**config.mk**
```make
export PLATFORM = ihp-sg13g2
export DESIGN_NAME = bbox_pixel_walker_flat
export DESIGN_NICKNAME = d
export VERILOG_FILES = /design/src/rtl/bbox_pixel_walker_if.sv /design/src/rtl/bbox_pixel_walker.sv /design/src/flat_wrapper.sv
export SDC_FILE = /design/constraint.sdc
export NUM_CORES = 1
export LEC_CHECK = 0
export BUFFER_PORTS_ARGS = -buffer_cell sg13g2_buf_4
export CAP_MARGIN = 20
export CORE_AREA = 20 20 161 269
export DETAILED_ROUTE_END_ITERATION = 12
export DIE_AREA = 0 0 181 289
export SETUP_SLACK_MARGIN = 0.5
export SLEW_MARGIN = 20
export SYNTH_ARGS = -nofsm -noshare
export SYNTH_HDL_FRONTEND = slang
export SYNTH_SLANG_ARGS = --single-unit
```
**constraint.sdc**
```tcl
create_clock -name clk -period 2 [get_ports clk]
set_clock_uncertainty 0.1 [all_clocks]
set_input_delay 0.2 -clock clk [delete_from_list [all_inputs] [get_ports clk]]
set_output_delay 0.2 -clock clk [all_outputs]
set_load 0.02 [all_outputs]
```
**src/rtl/bbox_pixel_walker_if.sv**
```systemverilog
// Bundle of the bbox-in / pixel-out signals of bbox_pixel_walker.
// The walker takes the slave modport; whoever feeds boxes and consumes pixels takes master.
interface bbox_pixel_walker_if #(
    parameter int COORD_W = 10
);
    logic               nd;
    logic               us_rfd;
    logic [COORD_W-1:0] min_x;
    logic [COORD_W-1:0] min_y;
    logic [COORD_W-1:0] max_x;
    logic [COORD_W-1:0] max_y;
    logic               ds_rfd;
    logic               rdy;
    logic [15:0]        p_x;
    logic [15:0]        p_y;
    logic [COORD_W-1:0] pix_x;
    logic [COORD_W-1:0] pix_y;
    logic               last;
    logic               done;

    modport master (
        output nd, min_x, min_y, max_x, max_y, ds_rfd,
        input  us_rfd, rdy, p_x, p_y, pix_x, pix_y, last, done
    );

    modport slave (
        input  nd, min_x, min_y, max_x, max_y, ds_rfd,
        output us_rfd, rdy, p_x, p_y, pix_x, pix_y, last, done
    );
endinterface

```
**src/rtl/bbox_pixel_walker.sv**
```systemverilog
// Walks one screen-space bounding box in raster order and emits each pixel as FP16 and integer
// coordinates. Define PIXEL_CENTER_EN to encode p_x/p_y as the pixel centre (v + 0.5).
module bbox_pixel_walker #(
    parameter int COORD_W = 10
) (
    input logic                 clk,
    input logic                 rst,
    bbox_pixel_walker_if.slave  bus
);
    typedef enum logic {
        IDLE,
        SCAN
    } state_t;

    state_t             state_q, state_d;
    logic [COORD_W-1:0] cx_q, cx_d;
    logic [COORD_W-1:0] cy_q, cy_d;
    logic [COORD_W-1:0] min_x_q, min_x_d;
    logic [COORD_W-1:0] max_x_q, max_x_d;
    logic [COORD_W-1:0] max_y_q, max_y_d;
    logic               done_q, done_d;
    logic               at_row_end;
    logic               at_bbox_end;
    logic               xfer;

    // Positive integer w to FP16; in centre mode w holds 2v+1, so the exponent is one lower.
    function automatic logic [15:0] fp16_of(input logic [10:0] w, input logic centre);
        logic [3:0] e;
        logic [4:0] ex;
        logic [9:0] mant;
        e = 4'd0;
        for (int i = 0; i < 11; i++) begin
            if (w[i]) e = 4'(i);
        end
        mant = 10'(w << (4'd10 - e));
        ex   = centre ? (5'd14 + {1'b0, e}) : (5'd15 + {1'b0, e});
        if (w == 11'd0) fp16_of = 16'h0000;
        else            fp16_of = {1'b0, ex, mant};
    endfunction

    assign at_row_end  = (cx_q == max_x_q);
    assign at_bbox_end = at_row_end && (cy_q == max_y_q);
    assign xfer        = (state_q == SCAN) && bus.ds_rfd;

    always_ff @(posedge clk) begin
        if (rst) begin
            state_q <= IDLE;
            cx_q    <= '0;
            cy_q    <= '0;
            min_x_q <= '0;
            max_x_q <= '0;
            max_y_q <= '0;
            done_q  <= 1'b0;
        end else begin
            state_q <= state_d;
            cx_q    <= cx_d;
            cy_q    <= cy_d;
            min_x_q <= min_x_d;
            max_x_q <= max_x_d;
            max_y_q <= max_y_d;
            done_q  <= done_d;
        end
    end

    // Empty boxes never enter SCAN; they only earn the done pulse so upstream can move on.
    always_comb begin
        state_d = state_q;
        cx_d    = cx_q;
        cy_d    = cy_q;
        min_x_d = min_x_q;
        max_x_d = max_x_q;
        max_y_d = max_y_q;
        done_d  = 1'b0;
        case (state_q)
            IDLE: begin
                if (bus.nd) begin
                    if ((bus.min_x > bus.max_x) || (bus.min_y > bus.max_y)) begin
                        done_d = 1'b1;
                    end else begin
                        min_x_d = bus.min_x;
                        max_x_d = bus.max_x;
                        max_y_d = bus.max_y;
                        cx_d    = bus.min_x;
                        cy_d    = bus.min_y;
                        state_d = SCAN;
                    end
                end
            end
            SCAN: begin
                if (xfer) begin
                    if (!at_row_end) begin
                        cx_d = cx_q + COORD_W'(1);
                    end else if (!at_bbox_end) begin
                        cx_d = min_x_q;
                        cy_d = cy_q + COORD_W'(1);
                    end else begin
                        state_d = IDLE;
                        done_d  = 1'b1;
                    end
                end
            end
            default: state_d = IDLE;
        endcase
    end

    assign bus.us_rfd = (state_q == IDLE);
    assign bus.rdy    = (state_q == SCAN);
    assign bus.last   = (state_q == SCAN) && at_bbox_end;
    assign bus.done   = done_q;
    assign bus.pix_x  = cx_q;
    assign bus.pix_y  = cy_q;

`ifdef PIXEL_CENTER_EN
    assign bus.p_x = fp16_of((11'(cx_q) << 1) | 11'd1, 1'b1);
    assign bus.p_y = fp16_of((11'(cy_q) << 1) | 11'd1, 1'b1);
`else
    assign bus.p_x = fp16_of(11'(cx_q), 1'b0);
    assign bus.p_y = fp16_of(11'(cy_q), 1'b0);
`endif

endmodule
```
**src/flat_wrapper.sv**
```systemverilog
// flat-port wrapper written by rule: the top's interface ports become plain ports
module bbox_pixel_walker_flat 
#(
    parameter int COORD_W = 10
)
  (clk, rst, bus_nd, bus_min_x, bus_min_y, bus_max_x, bus_max_y, bus_ds_rfd, bus_us_rfd, bus_rdy, bus_p_x, bus_p_y, bus_pix_x, bus_pix_y, bus_last, bus_done);
  bbox_pixel_walker_if #(.COORD_W(COORD_W)) bus_i ();
  input logic clk;
  input logic rst;
  input wire logic [$bits(bus_i.nd)-1:0] bus_nd;
  input wire logic [$bits(bus_i.min_x)-1:0] bus_min_x;
  input wire logic [$bits(bus_i.min_y)-1:0] bus_min_y;
  input wire logic [$bits(bus_i.max_x)-1:0] bus_max_x;
  input wire logic [$bits(bus_i.max_y)-1:0] bus_max_y;
  input wire logic [$bits(bus_i.ds_rfd)-1:0] bus_ds_rfd;
  output wire logic [$bits(bus_i.us_rfd)-1:0] bus_us_rfd;
  output wire logic [$bits(bus_i.rdy)-1:0] bus_rdy;
  output wire logic [$bits(bus_i.p_x)-1:0] bus_p_x;
  output wire logic [$bits(bus_i.p_y)-1:0] bus_p_y;
  output wire logic [$bits(bus_i.pix_x)-1:0] bus_pix_x;
  output wire logic [$bits(bus_i.pix_y)-1:0] bus_pix_y;
  output wire logic [$bits(bus_i.last)-1:0] bus_last;
  output wire logic [$bits(bus_i.done)-1:0] bus_done;
  assign bus_i.nd = bus_nd;
  assign bus_i.min_x = bus_min_x;
  assign bus_i.min_y = bus_min_y;
  assign bus_i.max_x = bus_max_x;
  assign bus_i.max_y = bus_max_y;
  assign bus_i.ds_rfd = bus_ds_rfd;
  assign bus_us_rfd = bus_i.us_rfd;
  assign bus_rdy = bus_i.rdy;
  assign bus_p_x = bus_i.p_x;
  assign bus_p_y = bus_i.p_y;
  assign bus_pix_x = bus_i.pix_x;
  assign bus_pix_y = bus_i.pix_y;
  assign bus_last = bus_i.last;
  assign bus_done = bus_i.done;
  bbox_pixel_walker #(.COORD_W(COORD_W)) u_core (.clk(clk), .rst(rst), .bus(bus_i));
endmodule
```
==> Yosys cells after proc, flatten, opt, wreduce, memory -nomap -nowiden <==
Cells that the tools add are included.
{ "op_classes": {"mux": 44, "n_bitwise": 2, "n_eq_ne": 8, "n_reduce_logical": 9, "add_sub_neg": 6, "n_shift": 2, "magnitude_cmp": 2} }
{ "ops": {"columns": ["op", "count"], "rows": [
  ["$mux 10", 10],
  ["$pmux 10 s2", 2],
  ["$mux 15", 2],
  ["$mux 3", 8],
  ["$add 10x1->10 const B", 2],
  ["$eq 10x10->1", 2],
  ["$gt 10x10->1", 2],
  ["$logic_not 10->1", 2],
  ["$shl 10x4->10", 2],
  ["$mux 4", 4],
  ["$mux 1", 12],
  ["$add 4x4->5 const A", 2],
  ["$ne 2x2->1 const B", 5],
  ["$mux 2", 4],
  ["$sub 4x4->4 const A", 2],
  ["$reduce_and 5->1", 1],
  ["$pmux 1 s2", 2],
  ["$reduce_and 4->1", 1],
  ["$logic_and 1x1->1", 3],
  ["$ne 3x3->1 const B", 1],
  ["$reduce_and 3->1", 1],
  ["$not 1->1", 2],
  ["$logic_or 1x1->1", 1]
]} }
{ "word_totals": {"inputBits": 44, "reg_bits": 52, "output_inout_bits": 56, "wordCells": 80} }

==> Logic depth before layout (Yosys ltp) <==
Gate-level depths: netlist of run 1.
{ "depth": {"depth_word": 12, "depth_mapped": 12, "mapped_depth_nobuf": 8} }

==> Worst setup path after synthesis of run 1 <==
Ideal clock, no wire load.
{ "synth_path": {"kind": "register to output", "start": "reg u_core.cx_q[2] (netlist: u_core.bus.pix_x[2])", "end": "out bus_p_x[9]", "setup_slack_ps": 319, "path_buffers": 2, "stages_incl_launch_ff": 11, "t_arrival_ps": 1381, "t_required_ps": 1700, "path_cell_list": "dfrbpq_1 -> buf_8 -> nand2b_1 -> a21oi_1 -> o21ai_1 -> buf_2 -> a21oi_2 -> a21o_1 -> a221oi_1 -> o21ai_1 -> o21ai_1"} }
{ "synth_between": {"elab_chain_cells": 11, "elab_cells_between_ends": 12, "cone_classes": "add/sub: 1; shift: 1; mux: 9; reduce/logical: 1"} }
{ "synth_rtl": {"columns": ["item", "line", "text"], "rows": [
  ["start: declaration", "bbox_pixel_walker.sv:16", "logic [COORD_W-1:0] cx_q, cx_d;"],
  ["start signal: assignment", "bbox_pixel_walker.sv:48", "cx_q <= '0;"],
  ["start signal: assignment", "bbox_pixel_walker.sv:56", "cx_q <= cx_d;"],
  ["$mux 2 (2 in a row)", "bbox_pixel_walker.sv:33", "if (w[i]) e = 4'(i);"],
  ["$mux 3 (4 in a row)", "bbox_pixel_walker.sv:33", null],
  ["$mux 4 (2 in a row)", "bbox_pixel_walker.sv:33", null],
  ["$sub 4x4->4", "bbox_pixel_walker.sv:35", "mant = 10'(w << (4'd10 - e));"],
  ["$shl 10x4->10", "bbox_pixel_walker.sv:35", null],
  ["$mux 15 *", "bbox_pixel_walker.sv:37", "if (w == 11'd0) fp16_of = 16'h0000;"],
  ["end: declaration", "flat_wrapper.sv:18", "output wire logic [$bits(bus_i.p_x)-1:0] bus_p_x;"]
]} }
Every way passes the cells marked *; elsewhere a longest branch is shown, timed or not.

==> Final worst setup path of run 1 <==
{ "layout_path": {"start": "reg u_core.cy_q[1] (netlist: u_core.bus.pix_y[1])", "end": "out bus_p_y[3]"} }
{ "layout_between": {"elab_chain_cells": 12, "elab_cells_between_ends": 13, "cone_classes": "add/sub: 1; shift: 1; mux: 10; reduce/logical: 1"} }
{ "layout_rtl": {"columns": ["item", "line", "text"], "rows": [
  ["start: declaration", "bbox_pixel_walker.sv:17", "logic [COORD_W-1:0] cy_q, cy_d;"],
  ["start signal: assignment", "bbox_pixel_walker.sv:57", "cy_q <= cy_d;"],
  ["$mux 1", "bbox_pixel_walker.sv:33", null],
  ["$mux 2 (2 in a row)", "bbox_pixel_walker.sv:33", null],
  ["$mux 3 (4 in a row)", "bbox_pixel_walker.sv:33", null],
  ["$mux 4 (2 in a row)", "bbox_pixel_walker.sv:33", null],
  ["$sub 4x4->4", "bbox_pixel_walker.sv:35", null],
  ["$shl 10x4->10", "bbox_pixel_walker.sv:35", null],
  ["$mux 15 *", "bbox_pixel_walker.sv:37", null],
  ["end: declaration", "flat_wrapper.sv:19", "output wire logic [$bits(bus_i.p_y)-1:0] bus_p_y;"]
]} }
Marks and branches as above.

==> flow_metrics.tcl, run 1 <==
set metrics [dict create \
    clk_latency_ns 0.18 \
    ys_seq_elements 52 \
    metal2_length_microns 14300 \
    yosysTopAreaCell "dfrbpq_1" \
    cp_data_required_time_ns 1.70 \
    dp_hpwl_microns 20400 \
    drt_iter0_markers 474 \
    path_class "register to primary output" \
    rrSetupSlack_ns 0.32 \
    pwr-share-comb_pct 49.7 \
    worstPathCellList "nor2b_2 -> o21ai_1 -> a21oi_2 -> o21ai_1 -> and2_2 -> mux2_2 -> o21ai_1 -> buf_1 -> nor2_2 -> buf_4" \
    dpl.cell_count 826 \
    crit_slowest_cell "mux2_2" \
    reg2reg_from "u_core.bus.pix_x[4]" \
    yosysWarnings 1 \
    antenna_found_initial 0 \
    powerDensity_nw_per_um2 354 \
    final_cell_count_no_fill 938 \
    synthTopCellsByArea "dfrbpq_1 (30%), a21oi_1 (9.2%), nand2_1 (6.4%)" \
    hold_class "primary input to register" \
    p_int_w 0.00296 \
    cts_tree "built" \
    setup.worst_path.start_class "register" \
    h-tree-depth 3 \
    hold_depth 2 \
    clk_path_buf_depth 2 \
    fin_crit_sh_pct 94.2 \
    cts-root-buf "buf_8" \
    io_buffers 95 \
    metal3WireLength_microns 9290 \
    cts.sinks 52 \
    first_global_vias 5192 \
    tap_cells 0 \
    place.gp.congestion 0.552 \
    via_per_inst 6.05 \
    fin_crit_ns 1.88 \
    yosysUniqueCellTypes 38 \
    coreArea_sq_um 34600 \
    synth_top_area_share_pct 29.8 \
    wirelength_microns 26200 \
    total_power_w 0.00438 \
    critPathMostFrequentCell "o21ai_1" \
    seq_power_share_pct 36.0 \
    status "completed" \
    area_delta_synth_final_pct 44.9 \
    design_area_sq_um 12400 \
    grt_pass1_wl_microns 38000 \
    grt.total_usage_pct 6.51 \
    gr-total-overflow 0 \
    die_w_microns 181 \
    slew_headroom_pct 90.4 \
    drive_above_1_share_pct 30.7 \
    power.switching_w 0.00142 \
    synth_area_per_cell_sq_um 12.9 \
    max_freq_mhz 531 \
    min_to "u_core.bus.rdy" \
    r2r_cells 12 \
    path_max_fanout 5 \
    setup-violations-final 0 \
    clk_pin_slew_ns 0.03 \
    worstMarginPinSlew_ns 0.240 \
    cp.arrival_ns 1.58 \
    grt_max_degree 9 \
    final_common_cell "buf_1" \
    clockPowerShare_pct 14.3 \
    fill_cells 2304 \
    fin_tns_setup_ns 0 \
    hold_viol 0 \
    syn_area_sq_um 8530 \
    reg2reg_to "u_core.bus.pix_y[2]" \
    slowest_delay_ns 0.22 \
    final_antenna_net_count 0 \
    final_cell_mix "buf_1 (108), buf_4 (96), o21ai_1 (60)" \
    dieArea_sq_um 52300 \
    synth.yosys.seq_area_share_pct 29.8 \
    diodes 0 \
    endpoint_kind "primary output" \
    numCtsBuffers 9 \
    drv_fanout 0 \
    dr.pass1.iters 5 \
    start_util_pct 24.7 \
    netlist_instances 663 \
    metal4WireLength_microns 2610 \
    vdd_drop_max_v 0.00781 \
    fin_util_pct 35.8 \
    drv_slew 0 \
    placementRows 65 \
    die_h_microns 289 \
    drv_cap 0 \
    drc 0 \
    p_sw_share_pct 32.4 \
    wire_per_inst_microns 28.0 \
    hp-start "bus_ds_rfd" \
    p_leak_nw 1460 \
    post_dp_cell_area_sq_um 10300 \
    vias 5676 \
    ios 100 \
    nNetsFinal 977 \
    rsz0062_at_grt "yes" \
]
==> cell families after synthesis <==
| kind of cell | after synthesis | share of synthesized area [%] |
|---|---|---|
| and+or+nand+nor | 282 | 29.4 |
| AOI/OAI and AO/OA | 178 | 20.1 |
| buffers and inverters | 93 | 10.2 |
| DFF | 52 | 29.8 |
| xor gates and xnor gates | 40 | 6.80 |
| muxes | 16 | 3.40 |
| other | 2 | 0.170 |
==> metrics by stage <==
| stage | hold slack (ns) | setup slack, ns |
|---|---|---|
| after floorplan | 0.177 | 0.353 |
| after global placement | 0.187 | 0.138 |
| after detailed placement | 0.192 | 0.142 |
| after CTS | 0.0808 | 0.187 |
| after global routing | 0.0814 | 0.0367 |
| final | 0.101 | 0.116 |
==> cell usage after synthesis <==
cell type	count
buf_16	1
a21o_1	8
or2_1	7
nand4_1	12
mux2_1	16
nand2b_1	16
and4_1	5
inv_2	1
buf_8	6
inv_1	31
xnor2_1	21
tielo	1
dfrbpq_1	52
buf_4	13
or4_1	1
o21ai_1	60
a21oi_2	2
a221oi_1	7
a21oi_1	87
nor4_1	10
nand3_1	56
a22oi_1	14
nor2_2	2
nand3b_1	2
buf_1	27
nor2b_1	23
nand2_2	2
and2_1	15
nor4_2	3
tiehi	1
buf_2	14
and3_1	4
xor2_1	19
nor2_1	39
or3_1	3
nor3_2	1
nor3_1	6
nand2_1	75
==> registers in the layout (all words and copies together) (netlist names) <==
| name | count |
|---|---|
| u_core.max_y_q | 10 |
| u_core.bus.rdy | 1 |
| u_core.bus.pix_y | 10 |
| u_core.bus.done | 1 |
| u_core.bus.pix_x | 10 |
| u_core.max_x_q | 10 |
| u_core.min_x_q | 10 |
==> how the worst max path moves through the flow <==
stage / cells after the start / slack, ns / from / to
3_5_place_dp: 10 / 0.14 / bus_min_x[7] / u_core.bus.rdy
3_3_place_gp: 10 / 0.14 / bus_min_x[7] / u_core.bus.rdy
6_report: 10 / 0.12 / u_core.bus.pix_y[1] / bus_p_y[3]
5_1_grt: 11 / 0.04 / u_core.bus.pix_x[3] / bus_p_x[4]
2_1_floorplan: 10 / 0.35 / u_core.bus.pix_x[2] / bus_p_x[9]
4_1_cts: 11 / 0.19 / u_core.bus.pix_x[3] / bus_p_x[8]
==> routing by layer <==
layer	track usage, %	share of wire, %	up-vias
Metal2	18.7	55	2530
Metal4	0.948	9.9	8
Metal3	7.79	35	324
Metal5	0	0.053	-
Metal1	-	-	2814
==> repair_timing <==
item                                    4_1_cts  5_1_grt
resized for setup                            85      101
pin swaps                                    47       55
hold buffers                                  0        0
endpoints found under the setup margin       76       74
setup buffers                                69       27
==> power groups by stage <==
stage,combinational [W],clock (W),sequential (W)
2_1_floorplan,0.00110,0,0.00158
3_3_place_gp,0.00163,0,0.00159
3_5_place_dp,0.00164,0,0.00159
4_1_cts,0.00196,0.000641,0.00157
5_1_grt,0.00234,0.000678,0.00158
6_report,0.00217,0.000626,0.00158
==> worst max-delay path, delay by kind of cell, from the launching register on <==
kind | cells | cell delay (ns)
AOI/OAI and AO/OA | 4 | 0.49
buffers and inverters | 2 | 0.21
DFF | 1 | 0.19
muxes | 1 | 0.22
and+or+nand+nor | 3 | 0.30
==> area by class of cell <==
type | instances | area (sq um) | share of cell area (%)
Multi-Input combinational cell | 516 | 5490 | 44.4
Timing Repair Buffer | 266 | 3460 | 27.9
Sequential cell | 52 | 2580 | 20.8
Tie cell | 56 | 406 | 3.29
Clock buffer | 12 | 234 | 1.89
Inverter | 32 | 181 | 1.47
Clock inverter | 4 | 21.8 | 0.176
(Power assumes the default switching activity.)
==> inputs of run 2 (changes only) <==
--- a/config.mk
+++ b/config.mk
@@ -7,9 +7,12 @@
 export LEC_CHECK = 0
 export BUFFER_PORTS_ARGS = -buffer_cell sg13g2_buf_4
 export CAP_MARGIN = 20
+export CELL_PAD_IN_SITES_DETAIL_PLACEMENT = 1
+export CELL_PAD_IN_SITES_GLOBAL_PLACEMENT = 1
 export CORE_AREA = 20 20 161 269
 export DETAILED_ROUTE_END_ITERATION = 12
 export DIE_AREA = 0 0 181 289
+export PLACE_DENSITY_LB_ADDON = 0.1
 export SETUP_SLACK_MARGIN = 0.5
 export SLEW_MARGIN = 20
 export SYNTH_ARGS = -nofsm -noshare
==> flow_metrics.tcl, run 2 (synthesis results as in run 1) <==
set metrics [dict create \
    critical_path_buf_inv_count 4 \
    final_common_cell "buf_1" \
    hp-start "bus_max_y[8]" \
    grt.total_usage_pct 7.43 \
    max_freq_mhz 508 \
    fill_cells 2587 \
    antenna_found_initial 0 \
    cts_tree "built" \
    place.gp.congestion 0.532 \
    nNetsFinal 1004 \
    path_delay_family "compound AO/OA/AOI/OAI gates" \
    wire_per_inst_microns 31.1 \
    setup.worst_path.start_class "register" \
    final_cell_count_no_fill 965 \
    tap_cells 0 \
    placementRows 65 \
    fin_crit_sh_pct 98.4 \
    slew_headroom_pct 89.6 \
    numCtsBuffers 9 \
    drv_cap 0 \
    drv_fanout 0 \
    io_buffers 95 \
    first_global_vias 5637 \
    path_class "register to primary output" \
    die_w_microns 181 \
    gr-total-overflow 0 \
    grt_max_degree 9 \
    final_antenna_net_count 0 \
    vias 5723 \
    clk_latency_ns 0.18 \
    cp_data_required_time_ns 1.70 \
    drc 0 \
    ios 100 \
    design_area_sq_um 12800 \
    reg2reg_from "u_core.bus.pix_x[5]" \
    dr.pass1.iters 4 \
    cts-root-buf "buf_8" \
    path_max_fanout 4 \
    slowest_delay_ns 0.19 \
    via_per_inst 5.93 \
    powerDensity_nw_per_um2 358 \
    multi_input_area_sq_um 5630 \
    cts.sinks 52 \
    worstPathCellList "nand2b_1 -> a21oi_2 -> o21ai_1 -> buf_1 -> buf_1 -> buf_1 -> nand3_1 -> a221oi_1 -> o21ai_1 -> o21ai_1 -> o21ai_1 -> buf_4" \
    status "completed" \
    vdd_drop_max_v 0.00507 \
    drt_iter0_markers 348 \
    setup-violations-final 0 \
    hold_class "primary input to register" \
    grt_pass1_wl_microns 43100 \
    drive_above_1_share_pct 33.8 \
    fin_tns_setup_ns 0 \
    start_util_pct 24.7 \
    die_h_microns 289 \
    h-tree-depth 3 \
    fin_crit_ns 1.97 \
    critPathMostFrequentCell "o21ai_1" \
    diodes 0 \
    dp_hpwl_microns 23700 \
    total_power_w 0.00460 \
    rsz0062_at_grt "yes" \
    clk_pin_slew_ns 0.03 \
    regArea_sq_um 2580 \
    crit_slowest_cell "dfrbpq_2" \
    clk_path_buf_depth 2 \
    hold_viol 0 \
    worstMarginPinSlew_ns 0.260 \
    crit_path_start "u_core.bus.pix_x[2]" \
    coreArea_sq_um 34600 \
    dpl.cell_count 830 \
    cp.arrival_ns 1.67 \
    drv_slew 0 \
    endpoint_kind "primary output" \
    whs_ns 0.105 \
    p_leak_nw 1360 \
    wirelength_microns 30000 \
    area_delta_synth_final_pct 50.5 \
    post_dp_cell_area_sq_um 10300 \
    final_cell_mix "buf_1 (127), buf_4 (81), o21ai_1 (60)" \
    dieArea_sq_um 52300 \
]
-- run 2: cell types whose count changed in the layout (fill, tap and decap cells not counted), moves of 7 or more --
| cell | before | now |
|---|---|---|
| buf_4 | 96 | 81 |
| buf_8 | 43 | 52 |
| buf_1 | 108 | 127 |
| a21oi_1 | 57 | 43 |
| inv_2 | 1 | 8 |
| a21oi_2 | 32 | 46 |
| buf_2 | 25 | 37 |
-- run 2: area by class of cell --
| type | instances | share of cell area, % |
|---|---|---|
| Multi-Input combinational cell | 516 | 43.8 |
| Timing Repair Buffer | 293 | 29.5 |
| Sequential cell | 52 | 20.1 |
| Tie cell | 56 | 3.16 |
| Clock buffer | 12 | 1.82 |
| Inverter | 32 | 1.47 |
| Clock inverter | 4 | 0.169 |
-- run 2: per-layer routing --
layer | share of wire, % | track usage, % | routed length, microns | vias to the layer above
Metal3 | 33 | 8.62 | 10000 | 176
Metal4 | 5.4 | 0.641 | 1640 | 0
Metal2 | 61 | 22.1 | 18300 | 2673
Metal1 | - | - | - | 2874
Metal5 | 0 | 0 | 0 | -
-- run 2: worst paths after layout --
| kind | to | slack [ns] | cells past startpoint |
|---|---|---|---|
| worst max-delay path | bus_p_x[8] | 0.03 | 12 |
| worst min-delay path | u_core.max_y_q[8] | 0.11 | 3 |
| worst max register to register | u_core.bus.pix_x[1] | 0.20 | 12 |
| worst min register to register | u_core.min_x_q[1] | 0.20 | 2 |
-- run 2: through the flow --
stage	setup slack [ns]	util, %
final	0.0324	37.2
after detailed placement	0.103	29.9
after global routing	-0.0767	37.2
after floorplan	0.353	-
after CTS	0.108	33.5
after global placement	0.119	29.9
-- run 2: tightest hold or removal path: cells and delay by family --
| family | cells | cell delay (ns) |
|---|---|---|
| buf+inv | 1 | 0.06 |
| compound gates | 1 | 0.05 |
| simple gates | 1 | 0.03 |
-- run 2: report_power, final --
| part | switching, W | total, W | internal (W) |
|---|---|---|---|
| combinational | 0.00118 | 0.00238 | 0.00120 |
| clock | 0.000287 | 0.000643 | 0.000355 |
| sequential | 0.0000595 | 0.00158 | 0.00152 |
| total | 0.00152 | 0.00460 | 0.00308 |
-- run 2: timing repair --
item                                   4_1_cts  5_1_grt
setup endpoints to repair                   77       77
resized for setup                           92      138
pin swaps                                   62       82
setup buffers                               73       46
endpoints found under the hold margin        0        0
hold buffers                                 0        0
==> inputs of run 3 (changes only) <==
--- a/config.mk
+++ b/config.mk
@@ -10,6 +10,7 @@
 export CELL_PAD_IN_SITES_DETAIL_PLACEMENT = 1
 export CELL_PAD_IN_SITES_GLOBAL_PLACEMENT = 1
 export CORE_AREA = 20 20 161 269
+export CTS_CLUSTER_SIZE = 7
 export DETAILED_ROUTE_END_ITERATION = 12
 export DIE_AREA = 0 0 181 289
 export PLACE_DENSITY_LB_ADDON = 0.1
==> constraint.sdc (replaced) <==
create_clock -name clk -period 2.5 [get_ports clk]
set_clock_uncertainty 0.1 [all_clocks]
set_input_delay 0.25 -clock clk [delete_from_list [all_inputs] [get_ports clk]]
set_output_delay 0.25 -clock clk [all_outputs]
set_load 0.02 [all_outputs]
==> flow_metrics.tcl, run 3 (synthesis results as in run 1) <==
set metrics [dict create \
    power.switching_w 0.00109 \
    die_w_microns 181 \
    clk_latency_ns 0.18 \
    gr-total-overflow 0 \
    powerDensity_nw_per_um2 294 \
    p_sw_share_pct 33.9 \
    hold_class "primary input to register" \
    dp_hpwl_microns 23400 \
    slowest_delay_ns 0.22 \
    hold_viol 0 \
    final_common_cell "buf_4" \
    p_int_w 0.00212 \
    area_delta_synth_final_pct 27.8 \
    dr.pass1.iters 4 \
    place.gp.congestion 0.534 \
    setup.worst_path.start_class "register" \
    grt_max_degree 9 \
    start_util_pct 24.7 \
    numCtsBuffers 9 \
    crit_slowest_cell "o21ai_1" \
    setup-violations-final 0 \
    fin_tns_setup_ns 0 \
    cts-root-buf "buf_8" \
    ios 100 \
    drv_slew 0 \
    coreArea_sq_um 34600 \
    dieArea_sq_um 52300 \
    p_leak_nw 1440 \
    grt_pass1_wl_microns 41600 \
    clk_path_buf_depth 2 \
    diodes 0 \
    max_freq_mhz 512 \
    critPathMostFrequentCell "o21ai_1" \
    metal3WireLength_microns 9810 \
    fill_cells 2671 \
    preCtsSetupSlack_ns 0.285 \
    path_delay_family "compound AO/OA/AOI/OAI gates" \
    cp_data_required_time_ns 2.15 \
    drv_cap 0 \
    cts_tree "built" \
    drv_fanout 0 \
    pwr-share-comb_pct 44.9 \
    holdBufCountCts 0 \
    endpoint_kind "primary output" \
    cts.sinks 52 \
    path_max_fanout 5 \
    h-tree-depth 3 \
    worstMarginPinSlew_ns 0.371 \
    clk_pin_slew_ns 0.03 \
    drive_above_1_share_pct 21.0 \
    nNetsFinal 915 \
    wirelength_microns 28000 \
    placementRows 65 \
    path_class "register to primary output" \
    io_buffers 95 \
    first_global_vias 5402 \
    metal4WireLength_microns 1620 \
    wire_per_inst_microns 32.1 \
    final_antenna_net_count 0 \
    tap_cells 0 \
    worstPathCellList "nand2b_1 -> a21oi_2 -> o21ai_1 -> buf_2 -> and4_1 -> a221oi_1 -> o21ai_1 -> o21ai_1 -> o21ai_1 -> buf_4" \
    critical_path_buf_inv_count 2 \
    setup_ws_ns 0.546 \
    grt.total_usage_pct 7.19 \
    status "completed" \
    fin_crit_ns 1.95 \
    die_h_microns 289 \
    seq_power_share_pct 39.4 \
    drc 0 \
    vias 5357 \
    clockPowerShare_pct 15.6 \
    final_cell_mix "buf_4 (98), buf_1 (84), a21oi_1 (79)" \
    slew_headroom_pct 85.2 \
    cp.arrival_ns 1.60 \
    via_per_inst 6.14 \
    antenna_found_initial 0 \
    fin_crit_sh_pct 78.2 \
    metal2_length_microns 16600 \
    rsz0062_at_grt "yes" \
    vdd_drop_max_v 0.00530 \
    drt_iter0_markers 309 \
]
## run 3: cell count changes in the layout (fill, tap and decap cells not counted), moves of 27 or more
cell     change
nand2_2     -27
a21oi_1     +36
buf_8       -38
a21oi_2     -36
nand2_1     +27
buf_1       -43
## run 3: cell type report
cell class	instances	area (sq um)	share of cell area (%)
flip-flops and latches	52	2580	23.6
multi-input cells	516	5200	47.7
clock inverters	4	21.8	0.200
repair buffers	204	2300	21.1
clock buffers	9	212	1.95
tie cells	56	406	3.73
inverters	32	185	1.70
## run 3: metrics by stage
| step | cells | power (W) | hold WS, ns | utilization (%) | cell area, sq um |
|---|---|---|---|---|---|
| 3_5_place_dp | 814 | 0.00258 | 0.192 | 29.2 | 10100 |
| 5_1_grt | 873 | 0.00341 | 0.0954 | 31.6 | 10900 |
| 6_report | 873 | 0.00321 | 0.110 | 31.6 | 10900 |
| 3_3_place_gp | 814 | 0.00258 | 0.189 | 29.2 | 10100 |
| 2_1_floorplan | 717 | 0.00209 | 0.177 | - | 8930 |
| 4_1_cts | 848 | 0.00316 | 0.0983 | 30.6 | 10600 |
## run 3: power groups by stage
stage                     sequential, W  clock, W  combinational, W
after detailed placement        0.00128         0           0.00131
after floorplan                 0.00126         0          0.000831
after CTS                       0.00127  0.000520           0.00137
final                           0.00127  0.000502           0.00144
after global placement          0.00128         0           0.00130
after global routing            0.00127  0.000551           0.00158
## run 3: path summary, 6_finish.rpt
| check | start | to | slack [ns] | depth (start not counted) |
|---|---|---|---|---|
| hold / removal | rst | u_core.min_x_q[0] | 0.11 | 2 |
| hold reg to reg | u_core.min_x_q[3] | u_core.min_x_q[3] | 0.20 | 2 |
| setup / recovery | u_core.bus.pix_x[2] | bus_p_x[4] | 0.55 | 10 |
| setup reg to reg | u_core.bus.pix_x[2] | u_core.bus.done | 0.58 | 13 |
## run 3: repair_timing
action | 4_1_cts | 5_1_grt
setup buffers | 21 | 25
pin swaps | 13 | 19
resized for setup | 30 | 41
endpoints found under the setup margin | 35 | 38
## run 3: layer usage
metal	share of wire (%)	GRT usage [%]
Metal5	0	0
Metal4	5.8	0.641
Metal3	35	8.59
Metal2	59	21.1
